## src/rtl/spi_flash_cmd_engine.sv

```systemverilog
// spi_flash_cmd_engine
// Issues one of three commands (RDID, RDSR, READ) to an M25P16 serial PROM over SPI mode 0 and
// stores the bytes it receives in a small buffer that the display logic reads by index.
//
// Parameters:
//   CLK_DIV   - SPICLK half-period in CCLK cycles (>= 1)
//   MAX_BYTES - receive buffer depth in bytes (>= 3)
//   LEN_W     - width of len
//   IDX_W     - width of rd_idx
// Ports:
//   CCLK, reset_btn           - system clock, asynchronous active-high reset
//   start, cmd_sel, addr, len - command request (sampled only while idle)
//   busy, done, err           - status; done is a one-cycle pulse, err is held until next start
//   rd_idx, rd_data           - combinational buffer read port (8'hFF beyond MAX_BYTES)
//   SPICLK, SPIMOSI, SPIMISO, cs_prom_n - PROM pins
`timescale 1ns / 1ps

module spi_flash_cmd_engine #(
  parameter int unsigned CLK_DIV   = 2,
  parameter int unsigned MAX_BYTES = 4,
  parameter int unsigned LEN_W     = $clog2(MAX_BYTES + 1),
  parameter int unsigned IDX_W     = 3
) (
  input  logic             CCLK,
  input  logic             reset_btn,
  input  logic             start,
  input  logic [1:0]       cmd_sel,
  input  logic [23:0]      addr,
  input  logic [LEN_W-1:0] len,
  output logic             busy,
  output logic             done,
  output logic             err,
  input  logic [IDX_W-1:0] rd_idx,
  output logic [7:0]       rd_data,
  output logic             SPICLK,
  output logic             SPIMOSI,
  input  logic             SPIMISO,
  output logic             cs_prom_n
);

  localparam int unsigned DivW = (CLK_DIV > 1) ? $clog2(CLK_DIV) : 1;
  localparam int unsigned BufW = $clog2(MAX_BYTES);
  localparam logic [DivW-1:0] DivLast = DivW'(CLK_DIV - 1);

  typedef enum logic [2:0] {
    StIdle,
    StCsSetup,
    StShiftOp,
    StShiftAddr,
    StShiftData,
    StCsHold,
    StDone
  } state_e;

  state_e           state_q, state_d;
  logic [DivW-1:0]  div_q, div_d;
  logic             phase_q, phase_d;      // 0: SPICLK low half of a bit, 1: high half
  logic [4:0]       bit_q, bit_d;
  logic [LEN_W-1:0] byte_q, byte_d;
  logic [LEN_W-1:0] nbytes_q, nbytes_d;
  logic             is_read_q, is_read_d;
  logic [31:0]      tx_q, tx_d;            // {opcode, addr}; bit 31 drives MOSI
  logic [7:0]       rx_q, rx_d;
  logic             err_q, err_d;
  logic             sclk_q, sclk_d;
  logic             mosi_q, mosi_d;
  logic             cs_n_q, cs_n_d;

  logic             half_end;
  logic             reject;
  logic [7:0]       opcode;
  logic [LEN_W-1:0] req_bytes;
  logic             wr_en;
  logic [BufW-1:0]  wr_idx;
  logic [7:0]       buf_q [MAX_BYTES];

  always_comb begin
    state_d   = state_q;
    div_d     = div_q;
    phase_d   = phase_q;
    bit_d     = bit_q;
    byte_d    = byte_q;
    nbytes_d  = nbytes_q;
    is_read_d = is_read_q;
    tx_d      = tx_q;
    rx_d      = rx_q;
    err_d     = err_q;
    wr_en     = 1'b0;
    wr_idx    = BufW'(byte_q);
    half_end  = (div_q == DivLast);

    // Request decode, only consumed in StIdle.
    opcode    = 8'h00;
    req_bytes = LEN_W'(3);
    reject    = 1'b0;
    case (cmd_sel)
      2'b00: begin
        opcode    = 8'h9F;
        req_bytes = LEN_W'(3);
      end
      2'b01: begin
        opcode    = 8'h05;
        req_bytes = LEN_W'(1);
      end
      2'b10: begin
        opcode    = 8'h03;
        req_bytes = len;
        reject    = (len == '0) || (32'(len) > MAX_BYTES);
      end
      default: reject = 1'b1;
    endcase

    case (state_q)
      StIdle: begin
        if (start) begin
          is_read_d = (cmd_sel == 2'b10);
          nbytes_d  = req_bytes;
          tx_d      = {opcode, addr};
          err_d     = reject;
          div_d     = '0;
          phase_d   = 1'b0;
          bit_d     = '0;
          byte_d    = '0;
          state_d   = reject ? StDone : StCsSetup;
        end
      end
      StCsSetup: begin
        if (half_end) begin
          div_d   = '0;
          state_d = StShiftOp;
        end else begin
          div_d = div_q + 1'b1;
        end
      end
      StShiftOp, StShiftAddr, StShiftData: begin
        if (!half_end) begin
          div_d = div_q + 1'b1;
        end else begin
          div_d = '0;
          if (!phase_q) begin
            // Rising SPICLK: sample MISO (slave changed it on the previous falling edge).
            phase_d = 1'b1;
            if (state_q == StShiftData) rx_d = {rx_q[6:0], SPIMISO};
          end else begin
            // Falling SPICLK ends the bit; MOSI advances here.
            phase_d = 1'b0;
            tx_d    = {tx_q[30:0], 1'b0};
            bit_d   = bit_q + 5'd1;
            if (state_q == StShiftOp && bit_q == 5'd7) begin
              bit_d   = '0;
              state_d = is_read_q ? StShiftAddr : StShiftData;
            end
            if (state_q == StShiftAddr && bit_q == 5'd23) begin
              bit_d   = '0;
              state_d = StShiftData;
            end
            if (state_q == StShiftData && bit_q == 5'd7) begin
              bit_d  = '0;
              wr_en  = 1'b1;
              byte_d = byte_q + 1'b1;
              if (byte_q == nbytes_q - LEN_W'(1)) state_d = StCsHold;
            end
          end
        end
      end
      StCsHold: begin
        if (half_end) begin
          div_d   = '0;
          state_d = StDone;
        end else begin
          div_d = div_q + 1'b1;
        end
      end
      StDone:  state_d = StIdle;
      default: state_d = StIdle;
    endcase

    // Pin values are derived from next state so the pins come straight from flops.
    sclk_d = (state_d inside {StShiftOp, StShiftAddr, StShiftData}) && phase_d;
    cs_n_d = !(state_d inside {StCsSetup, StShiftOp, StShiftAddr, StShiftData, StCsHold});
    mosi_d = (state_d inside {StCsSetup, StShiftOp, StShiftAddr}) ? tx_d[31] : 1'b0;
  end

  always_ff @(posedge CCLK or posedge reset_btn) begin
    if (reset_btn) begin
      state_q   <= StIdle;
      div_q     <= '0;
      phase_q   <= 1'b0;
      bit_q     <= '0;
      byte_q    <= '0;
      nbytes_q  <= '0;
      is_read_q <= 1'b0;
      tx_q      <= '0;
      rx_q      <= '0;
      err_q     <= 1'b0;
      sclk_q    <= 1'b0;
      mosi_q    <= 1'b0;
      cs_n_q    <= 1'b1;
    end else begin
      state_q   <= state_d;
      div_q     <= div_d;
      phase_q   <= phase_d;
      bit_q     <= bit_d;
      byte_q    <= byte_d;
      nbytes_q  <= nbytes_d;
      is_read_q <= is_read_d;
      tx_q      <= tx_d;
      rx_q      <= rx_d;
      err_q     <= err_d;
      sclk_q    <= sclk_d;
      mosi_q    <= mosi_d;
      cs_n_q    <= cs_n_d;
    end
  end

  always_ff @(posedge CCLK or posedge reset_btn) begin
    if (reset_btn) begin
      for (int i = 0; i < int'(MAX_BYTES); i++) buf_q[i] <= 8'h00;
    end else if (wr_en) begin
      buf_q[wr_idx] <= rx_q;
    end
  end

  assign rd_data   = (32'(rd_idx) < MAX_BYTES) ? buf_q[BufW'(rd_idx)] : 8'hFF;
  assign busy      = state_q inside {StCsSetup, StShiftOp, StShiftAddr, StShiftData, StCsHold};
  assign done      = (state_q == StDone);
  assign err       = err_q;
  assign SPICLK    = sclk_q;
  assign SPIMOSI   = mosi_q;
  assign cs_prom_n = cs_n_q;

endmodule

```

## config.mk

```make
export PLATFORM = ihp-sg13g2
export DESIGN_NAME = spi_flash_cmd_engine
export DESIGN_NICKNAME = d
export VERILOG_FILES = /design/src/rtl/spi_flash_cmd_engine.sv
export SDC_FILE = /design/constraint.sdc
export NUM_CORES = 1
export LEC_CHECK = 0
export BUFFER_PORTS_ARGS = -buffer_cell sg13g2_buf_2
export CAP_MARGIN = 20
export CORE_MARGIN = 22
export CORE_UTILIZATION = 54
export CTS_BUF_LIST = sg13g2_buf_2 sg13g2_buf_4 sg13g2_buf_8
export CTS_CLUSTER_SIZE = 6
export DETAILED_ROUTE_END_ITERATION = 10
export PLACE_DENSITY = 0.8
export SLEW_MARGIN = 15
export SYNTH_ARGS = -nofsm -noshare
export SYNTH_HDL_FRONTEND = slang
export SYNTH_SLANG_ARGS = --single-unit
```

## constraint.sdc

```tcl
create_clock -name CCLK -period 2.1 [get_ports CCLK]
set_clock_uncertainty 0.05 [all_clocks]
set_input_delay 0.315 -clock CCLK [delete_from_list [all_inputs] [get_ports CCLK]]
set_output_delay 0.315 -clock CCLK [all_outputs]
set_load 0.01 [all_outputs]
```

==> results of run 1 <==
## power breakdown
group,internal (mW),total [mW],switching (mW)
clock network,0.579,0.993,0.414
logic,0.426,1.06,0.632
registers,3.03,3.23,0.203
## logic make-up after synthesis
group                     synth area share
muxes                               0.1326
xor gates and xnor gates          0.005495
and+or+nand+nor                     0.1023
buffers and inverters              0.05587
DFF                                 0.5749
AOI/OAI and AO/OA                   0.1288
## layout by cell type (no fill, tap or decap), types with 2 or more instances in the layout
cell type	count
a21o_1	5
a21oi_1	9
a221oi_1	9
a22oi_1	28
and3_1	2
buf_1	35
buf_2	52
buf_8	16
dfrbpq_1	93
inv_1	44
mux2_1	40
mux4_1	8
nand2_1	21
nand2_2	2
nand2b_1	5
nand3_1	4
nand3b_1	2
nand4_1	5
nor2_1	11
nor2b_1	8
nor3_1	8
nor3_2	2
nor4_1	2
o21ai_1	47
or2_1	10
xor2_1	2
## registers in the layout, summed over array words and instances, names as in the netlist
register,count
nbytes_q,3
phase_q,1
err,1
is_read_q,1
div_q,1
byte_q,3
tx_q,32
SPIMOSI,1
buf_q,32
rx_q,8
SPICLK,1
bit_q,5
state_q,3
cs_prom_n,1
## layer usage
metal / vias to the layer above / track usage / routed length [microns]
Metal5: - / 0 / 0
Metal4: 0 / 0.0001703 / 343
Metal3: 90 / 0.1061 / 5874
Metal2: 1440 / 0.1712 / 6870
Metal1: 1647 / - / -
## worst min-delay path by stage
stage                              start  slack [ps]                   end  cells after the start
floorplan           tx_q[29]$_DFFE_PP0P_         210  tx_q[30]$_DFFE_PP0P_                      2
global placement    tx_q[29]$_DFFE_PP0P_         220  tx_q[30]$_DFFE_PP0P_                      2
detailed placement  tx_q[29]$_DFFE_PP0P_         220  tx_q[30]$_DFFE_PP0P_                      2
CTS                              addr[0]          80   tx_q[0]$_DFFE_PP0P_                      3
global route                     addr[0]          90   tx_q[0]$_DFFE_PP0P_                      3
finish                           addr[0]         100   tx_q[0]$_DFFE_PP0P_                      3
## worst max-delay path, cell delays in order, from the launching register on
cell and delay (ps):
dfrbpq_1 230, buf_1 160, nor2_2 90, nand4_1 250
nor3_2 190, nor2b_2 320, mux2_1 220
## cell type report
| type | instances | area [sq um] |
|---|---|---|
| Clock buffer | 17 | 391.9 |
| Fill cell | 683 | 5327 |
| Inverter | 42 | 230.4 |
| Timing Repair Buffer | 87 | 725.8 |
| Sequential cell | 93 | 4556 |
| Multi-Input combinational cell | 239 | 2927 |
| Clock inverter | 3 | 16.33 |
## stage by stage
step | hold WS, ps | area, sq um | utilization
finish | 99.29 | 8847 | 0.6242
CTS | 84.99 | 8847 | 0.6242
detailed placement | 222.8 | 8439 | 0.5954
floorplan | 212.3 | 7927 | -
global placement | 220.0 | 8439 | 0.5954
global route | 91.59 | 8847 | 0.6242
==> results.py, run 1 <==
metrics = {
    "place": {
        "pre_cts_slack_ps": 515.1,
        "place_hpwl_microns": 9918,
        "place_inst": 461,
        "routabilityCongestion": 0.5106,
        "io_buffers": 49,
    },
    "synth": {
        "ys_seq_area_frac": 0.5749,
        "synth_top_area_frac": 0.5749,
        "synthCells": 395,
        "yosys-top-cells-count": "dfrbpq_1 (93), o21ai_1 (47), inv_1 (42)",
        "synthTopCellsByArea": "dfrbpq_1 (57%), mux2_1 (9.2%), o21ai_1 (5.4%)",
        "avgSynthCellArea_sq_um": 20.06,
        "ys_types": 36,
        "yosys_warnings": 1,
        "ys_ff_latch": 93,
        "synthMostInstantiatedCell": "dfrbpq_1",
        "yosysTopAreaCell": "dfrbpq_1",
        "syn_area_sq_um": 7925,
        "syn_nets": 431,
        "synth_flop_cell": "dfrbpq_1",
    },
    "clock_network": {
        "cts_made_buffers": 17,
        "cts-root-buf": "buf_4",
        "tritoncts": "built",
        "clk_pin_slew_worst_paths_ps": 40,
        "clockBufferDepth": 2,
        "post_cts_resize_count": 0,
        "cts_sinks": 93,
        "postCtsSetupBuffers": 0,
        "ctsHoldBuffers": 0,
        "h-tree-depth": 4,
        "clkLatencyLatePin_ps": 340,
    },
    "setup_path": {
        "cp.required_ps": 2270,
        "end_kind": "flip-flop",
        "rr_endpoint": "buf_q[25]$_DFFE_PP0P_",
        "worst_setup_path_start_kind": "flip-flop",
        "r2r_start": "state_q[1]$_DFF_PP0_",
        "reg2reg_depth": 6,
        "crit_start": "state_q[1]$_DFF_PP0_",
        "critical_path_class": "flip-flop to flip-flop",
        "crit_end": "buf_q[25]$_DFFE_PP0P_",
        "crit_fanout": 8,
        "reg2reg_setup_slack_ps": 470,
        "arrival_ps": 1800,
    },
    "global_routing": {
        "grt_pass1_wl_microns": 20740,
        "grt_max_degree": 17,
        "grt_pass1_vias": 3357,
        "grt_overflow_total": 0,
        "grt_antenna_before_repair": 0,
        "grtUsageTotal": 0.06746,
    },
    "layout": {
        "final_nets": 516,
        "diodes": 0,
        "fin_cells": 481,
        "drive_gt1_frac": 0.1663,
        "areaGrowthSynthToFinish_pct": 11.63,
    },
    "timing": {
        "grt_setup_unrepaired": "false",
        "final.setup.worst_slack_ps": 470.8,
        "fmax_ghz": 0.6138,
        "setup_viol": 0,
        "drv_slew": 0,
        "worst_slew_pin_slew_ps": 519.8,
        "fin_crit_sh": 0.7758,
        "post-route-min-period_ps": 1629,
        "slew_headroom": 0.7927,
        "hold_violations": 0,
        "drv_fanout": 1,
        "final.setup.tns_ps": 0,
    },
    "route": {
        "drc": 0,
        "num_vias": 3177,
        "via_per_inst": 6.605,
        "postRouteAntennaNets": 0,
        "routed_wl_microns": 13090,
        "wl_per_cell_microns": 27.21,
        "first_pass_iters": 4,
        "drt-initial-drc-count": 221,
    },
    "outcome": {
        "outcome": "finished, violations left",
        "violations": "max-fanout violations",
    },
    "floorplanning": {
        "coreArea_sq_um": 14170,
        "die_h_microns": 165.1,
        "die_w_microns": 165.1,
        "initial_core_util": 0.5591,
        "dieArea_sq_um": 27270,
        "tap_cells": 0,
        "io-pin-count": 50,
        "rows": 31,
    },
    "power_and_ir_drop": {
        "peakVddDrop_mv": 5.342,
        "powerDensity_nw_per_um2": 596.7,
        "p_leak_nw": 385.5,
        "power.total_mw": 5.279,
    },
    "run": {
        "maxCapViolCount": 0,
    },
    "min_path": {
        "hp-class": "primary input to flip-flop",
    },
}
Power figures use the tool's default switching activity.
==> run 2: changes to the inputs <==
- clock period: 2.1 -> 1.47 ns (I/O delays scaled with it)
==> run 2 against run 1 <==
  * The flow still finishes with violations (max-fanout violations)
  * Critical path type unchanged
  * Cell area is 2.2% higher
  * Largest power group unchanged
  * Global-route usage is 0.20 points higher
  * Critical endpoint is now cs_prom_n$_DFF_PP1_
  * Non-clock buffer count is 15 higher
==> results.py, run 2 (synthesis gave the netlist of run 1 again) <==
metrics = {
    "timing": {
        "final.setup.worst_slack_ps": 85.95,
        "post-route-min-period_ps": 1384,
        "worst_slew_pin_slew_ps": 296.0,
        "fmax_ghz": 0.7225,
        "holdWs_ps": 25.95,
        "fin_crit_sh": 0.9415,
        "hold_violations": 0,
        "drv_fanout": 1,
        "slew_headroom": 0.8819,
        "drv_slew": 0,
        "grt_setup_unrepaired": "false",
        "setup_viol": 0,
    },
    "layout": {
        "final_cell_mix": "dfrbpq_1 (93), buf_2 (63), o21ai_1 (47), inv_1 (44), mux2_1 (40)",
        "final_nets": 531,
        "final_common_cell": "dfrbpq_1",
        "fin_cells": 496,
        "areaGrowthSynthToFinish_pct": 14.06,
        "num-fill-cells": 671,
        "diodes": 0,
        "fin_area_sq_um": 9039,
        "reg_top3": "buf_q x32, tx_q x32, rx_q x8",
        "drive_gt1_frac": 0.1956,
    },
    "clock_network": {
        "clk_pin_slew_worst_paths_ps": 40,
        "cts_sinks": 93,
        "tritoncts": "built",
        "clkLatencyLatePin_ps": 340,
        "cts_made_buffers": 17,
        "h-tree-depth": 4,
        "clockBufferDepth": 2,
        "cts-root-buf": "buf_4",
    },
    "route": {
        "via_per_inst": 6.573,
        "num_vias": 3260,
        "drc": 0,
        "drt-initial-drc-count": 233,
        "first_pass_iters": 4,
        "postRouteAntennaNets": 0,
        "routed_wl_microns": 13610,
        "wl_per_cell_microns": 27.44,
    },
    "place": {
        "routabilityCongestion": 0.5164,
        "place_hpwl_microns": 10000,
        "pre_cts_slack_ps": -22.48,
        "place_inst": 471,
        "postPlaceCellArea_sq_um": 8540,
        "io_buffers": 49,
    },
    "setup_path": {
        "reg2reg_depth": 7,
        "crit_path_max_incr_delay_ps": 250,
        "worst_setup_path_start_kind": "flip-flop",
        "path_cells": "buf_1 -> nor3_2 -> and2_1 -> nand3_1 -> a21oi_1 -> a22oi_1 -> or2_1",
        "path_buf_inv": 1,
        "crit_fanout": 8,
        "r2r_start": "state_q[1]$_DFF_PP0_",
        "cp_slowest_cell": "dfrbpq_1",
        "crit_end": "cs_prom_n$_DFF_PP1_",
        "cp.required_ps": 1650,
        "reg2reg_setup_slack_ps": 90,
        "end_kind": "flip-flop",
        "arrival_ps": 1560,
        "cp_top_family": "simple AND/OR/NAND/NOR gates",
        "critical_path_class": "flip-flop to flip-flop",
        "crit_start": "state_q[1]$_DFF_PP0_",
        "cp_num_cells": 7,
        "rr_endpoint": "cs_prom_n$_DFF_PP1_",
    },
    "floorplanning": {
        "die_h_microns": 165.1,
        "initial_core_util": 0.5591,
        "die_w_microns": 165.1,
        "io-pin-count": 50,
        "rows": 31,
        "dieArea_sq_um": 27270,
        "tap_cells": 0,
        "coreArea_sq_um": 14170,
    },
    "power_and_ir_drop": {
        "switching_share": 0.2361,
        "p_int_mw": 5.857,
        "switching_power_mw": 1.811,
        "powerDensity_nw_per_um2": 848.3,
        "p_clk_frac": 0.187,
        "peakVddDrop_mv": 11.76,
        "p_leak_nw": 379.2,
        "p_comb_frac": 0.212,
        "power.total_mw": 7.668,
        "power_frac_seq": 0.601,
    },
    "global_routing": {
        "grt_pass1_wl_microns": 21630,
        "grt_pass1_vias": 3348,
        "grtUsageTotal": 0.06946,
        "grt_overflow_total": 0,
        "grt_antenna_before_repair": 0,
        "grt_max_degree": 17,
    },
    "outcome": {
        "outcome": "finished, violations left",
        "violations": "max-fanout violations",
    },
    "min_path": {
        "hp-class": "primary input to flip-flop",
    },
    "run": {
        "maxCapViolCount": 0,
    },
}
-- run 2: changes by cell type in the layout (fill, tap and decap cells not counted) --
cell,delta
dlygate4sd3_1,+1
buf_8,+2
nor2b_2,+2
buf_2,+11
nor2b_1,-2
buf_1,-1
buf_4,+2
-- run 2: layer usage --
layer,wire length [microns],up-vias,GRT usage,share of wire
Metal5,3,-,0,0.00022
Metal4,340,2,0.0001703,0.025
Metal3,5965,71,0.1073,0.44
Metal2,7300,1497,0.1788,0.54
Metal1,-,1690,-,-
-- run 2: stage by stage --
step	utilization	TNS [ps]
floorplan	-	0
global placement	0.6025	0
detailed placement	0.6025	-22.48
CTS	0.6330	0
global route	0.6377	0
finish	0.6377	0
-- run 2: timing repair --
item                                   CTS  global route
endpoints found under the hold margin    1             0
setup endpoints to repair                6            60
hold buffers                             1             0
setup buffers                            0             4
gates resized for setup                  2             6
pin swaps                                0             1
-- run 2: final cells by class --
cell class,instances,area (sq um),area share
clock buffers,17,391.9,0.04336
repair buffers,102,910.8,0.1008
inverters,42,230.4,0.02549
clock inverters,3,16.33,0.001807
flip-flops and latches,93,4556,0.5040
multi-input cells,239,2934,0.3246
-- run 2: worst min-delay path by stage --
stage / from / to / slack (ps) / depth (start not counted)
finish: addr[11] / tx_q[11]$_DFFE_PP0P_ / 30 / 3
global route: SPIMISO / rx_q[0]$_DFFE_PP0P_ / 3 / 2
CTS: SPIMISO / rx_q[0]$_DFFE_PP0P_ / 10 / 2
detailed placement: tx_q[29]$_DFFE_PP0P_ / tx_q[30]$_DFFE_PP0P_ / 240 / 2
global placement: tx_q[29]$_DFFE_PP0P_ / tx_q[30]$_DFFE_PP0P_ / 220 / 2
floorplan: tx_q[29]$_DFFE_PP0P_ / tx_q[30]$_DFFE_PP0P_ / 210 / 2
-- run 2: power groups by stage --
stage          logic [mW]  clock network, mW  registers, mW
2_1_floorplan        1.13                  0           4.55
3_3_place_gp         1.51                  0           4.62
3_5_place_dp         1.58                  0           4.64
4_1_cts              1.59               1.46           4.61
5_1_grt              1.79               1.55           4.66
6_report             1.63               1.43           4.61
-- run 2: tightest hold or removal path: cells and delay by family --
family	cells	cell delay, ps
AOI/OAI and AO/OA	2	80
buffers and inverters	1	50
==> run 3: changes to the inputs <==
- CORE_ASPECT_RATIO: not set -> 1.1
- SKIP_LAST_GASP: not set -> 1
==> run 3 against run 2 <==
  * The flow still finishes with violations (max-fanout violations)
  * Core utilization fell by 0.35 points
  * Critical path depth did not move
  * Count of clock-buffer cells in the layout did not move
  * Routed wire length fell by 1.8%
==> results.py, run 3 (synthesis gave the netlist of run 1 again) <==
metrics = {
    "setup_path": {
        "arrival_ps": 1550,
        "reg2reg_depth": 7,
        "cp.required_ps": 1630,
        "crit_start": "bit_q[1]$_DFFE_PP0P_",
        "cp_top_family": "simple AND/OR/NAND/NOR gates",
        "crit_fanout": 8,
        "worst_setup_path_start_kind": "flip-flop",
        "path_cells": "and3_2 -> nand4_1 -> buf_4 -> nor3_2 -> buf_1 -> nand2_2 -> mux2_1",
        "cp_slowest_cell": "dfrbpq_1",
        "rr_endpoint": "buf_q[14]$_DFFE_PP0P_",
        "path_buf_inv": 2,
        "critical_path_class": "flip-flop to flip-flop",
        "end_kind": "flip-flop",
        "reg2reg_setup_slack_ps": 80,
        "r2r_start": "bit_q[1]$_DFFE_PP0P_",
        "crit_path_max_incr_delay_ps": 230,
    },
    "outcome": {
        "violations": "max-fanout violations",
        "outcome": "finished, violations left",
    },
    "timing": {
        "holdWs_ps": 28.65,
        "drv_slew": 0,
        "hold_violations": 0,
        "slew_headroom": 0.8719,
        "grt_setup_unrepaired": "true",
        "worst_slew_pin_slew_ps": 321.3,
        "fin_crit_sh": 0.9462,
        "drv_fanout": 1,
        "fmax_ghz": 0.7190,
        "post-route-min-period_ps": 1391,
        "setup_viol": 0,
    },
    "floorplanning": {
        "dieArea_sq_um": 27290,
        "coreArea_sq_um": 14370,
        "io-pin-count": 50,
        "die_h_microns": 171.1,
        "die_w_microns": 159.5,
        "rows": 33,
        "initial_core_util": 0.5515,
        "tap_cells": 0,
    },
    "route": {
        "postRouteAntennaNets": 0,
        "wl_per_cell_microns": 26.52,
        "num_vias": 3303,
        "via_per_inst": 6.554,
        "routed_wl_microns": 13370,
        "first_pass_iters": 4,
        "drt-initial-drc-count": 133,
        "drc": 0,
    },
    "place": {
        "place_inst": 477,
        "io_buffers": 49,
        "routabilityCongestion": 0.5260,
        "place_hpwl_microns": 9976,
    },
    "global_routing": {
        "grt_pass1_wl_microns": 21300,
        "grtUsageTotal": 0.06745,
        "grt_overflow_total": 0,
        "grt_max_degree": 17,
        "grt_antenna_before_repair": 0,
        "grt_pass1_vias": 3425,
    },
    "layout": {
        "final_common_cell": "dfrbpq_1",
        "reg_top3": "buf_q x32, tx_q x32, rx_q x8",
        "final_cell_mix": "dfrbpq_1 (92), buf_2 (62), o21ai_1 (47), inv_1 (44), buf_1 (42)",
        "final_nets": 539,
        "areaGrowthSynthToFinish_pct": 15.00,
        "num-fill-cells": 686,
        "fin_cells": 504,
        "drive_gt1_frac": 0.1984,
        "diodes": 0,
    },
    "clock_network": {
        "tritoncts": "built",
        "ctsHoldBuffers": 0,
        "cts-root-buf": "buf_4",
        "clockBufferDepth": 2,
        "clkLatencyLatePin_ps": 330,
        "clk_pin_slew_worst_paths_ps": 40,
        "cts_made_buffers": 17,
        "cts_sinks": 93,
        "h-tree-depth": 4,
    },
    "power_and_ir_drop": {
        "peakVddDrop_mv": 7.789,
        "p_leak_nw": 387.8,
        "powerDensity_nw_per_um2": 847.5,
    },
    "min_path": {
        "min_path_cells": 3,
        "min-delay-start": "addr[0]",
        "hp-class": "primary input to flip-flop",
        "worstHoldEndpoint": "tx_q[0]$_DFFE_PP0P_",
    },
    "run": {
        "maxCapViolCount": 0,
    },
}
-- run 3: worst max path at each step --
stage | to | slack (ps) | depth (start not counted)
floorplan | buf_q[24]$_DFFE_PP0P_ | 160 | 6
global placement | buf_q[26]$_DFFE_PP0P_ | 80 | 5
detailed placement | buf_q[14]$_DFFE_PP0P_ | 40 | 6
CTS | buf_q[13]$_DFFE_PP0P_ | 30 | 6
global route | buf_q[13]$_DFFE_PP0P_ | -20 | 7
finish | buf_q[14]$_DFFE_PP0P_ | 80 | 7
-- run 3: through the flow --
| stage | utilization | area (sq um) | total power, mW | setup TNS (ps) | setup WS [ps] |
|---|---|---|---|---|---|
| 2_1_floorplan | - | 7927 | 5.682 | 0 | 159.1 |
| 3_3_place_gp | 0.5995 | 8615 | 6.164 | 0 | 83.84 |
| 3_5_place_dp | 0.5995 | 8615 | 6.257 | 0 | 35.04 |
| 4_1_cts | 0.6279 | 9023 | 7.693 | 0 | 27.89 |
| 5_1_grt | 0.6342 | 9114 | 8.091 | -88.01 | -18.66 |
| 6_report | 0.6342 | 9114 | 7.723 | 0 | 79.15 |
-- run 3: where the power goes --
part | total (mW) | internal [mW] | switching, mW
Combinational | 1.69 | 0.733 | 0.962
Clock | 1.43 | 0.826 | 0.607
Sequential | 4.60 | 4.33 | 0.264
Total | 7.72 | 5.89 | 1.83
-- run 3: timing repair --
item | CTS | global route
setup buffers | 0 | 7
setup endpoints to repair | 0 | 52
gates resized for setup | 0 | 10
-- run 3: tightest hold or removal path: stages --
cell	delay (ps)
buf_2	60
nand2_1	30
o21ai_1	60
-- run 3: cell type report --
cell class | instances | area (sq um) | area share
clock buffers | 17 | 391.9 | 0.04300
inverters | 42 | 230.4 | 0.02528
flip-flops and latches | 93 | 4558 | 0.5001
clock inverters | 3 | 16.33 | 0.001792
multi-input cells | 239 | 2945 | 0.3231
repair buffers | 110 | 972.5 | 0.1067
-- run 3: metal layers --
metal	track usage	routed length (microns)	vias up
Metal2	0.1748	7203	1528
Metal1	-	-	1702
Metal4	0	334	0
Metal3	0.1044	5828	73
Metal5	0	0	-
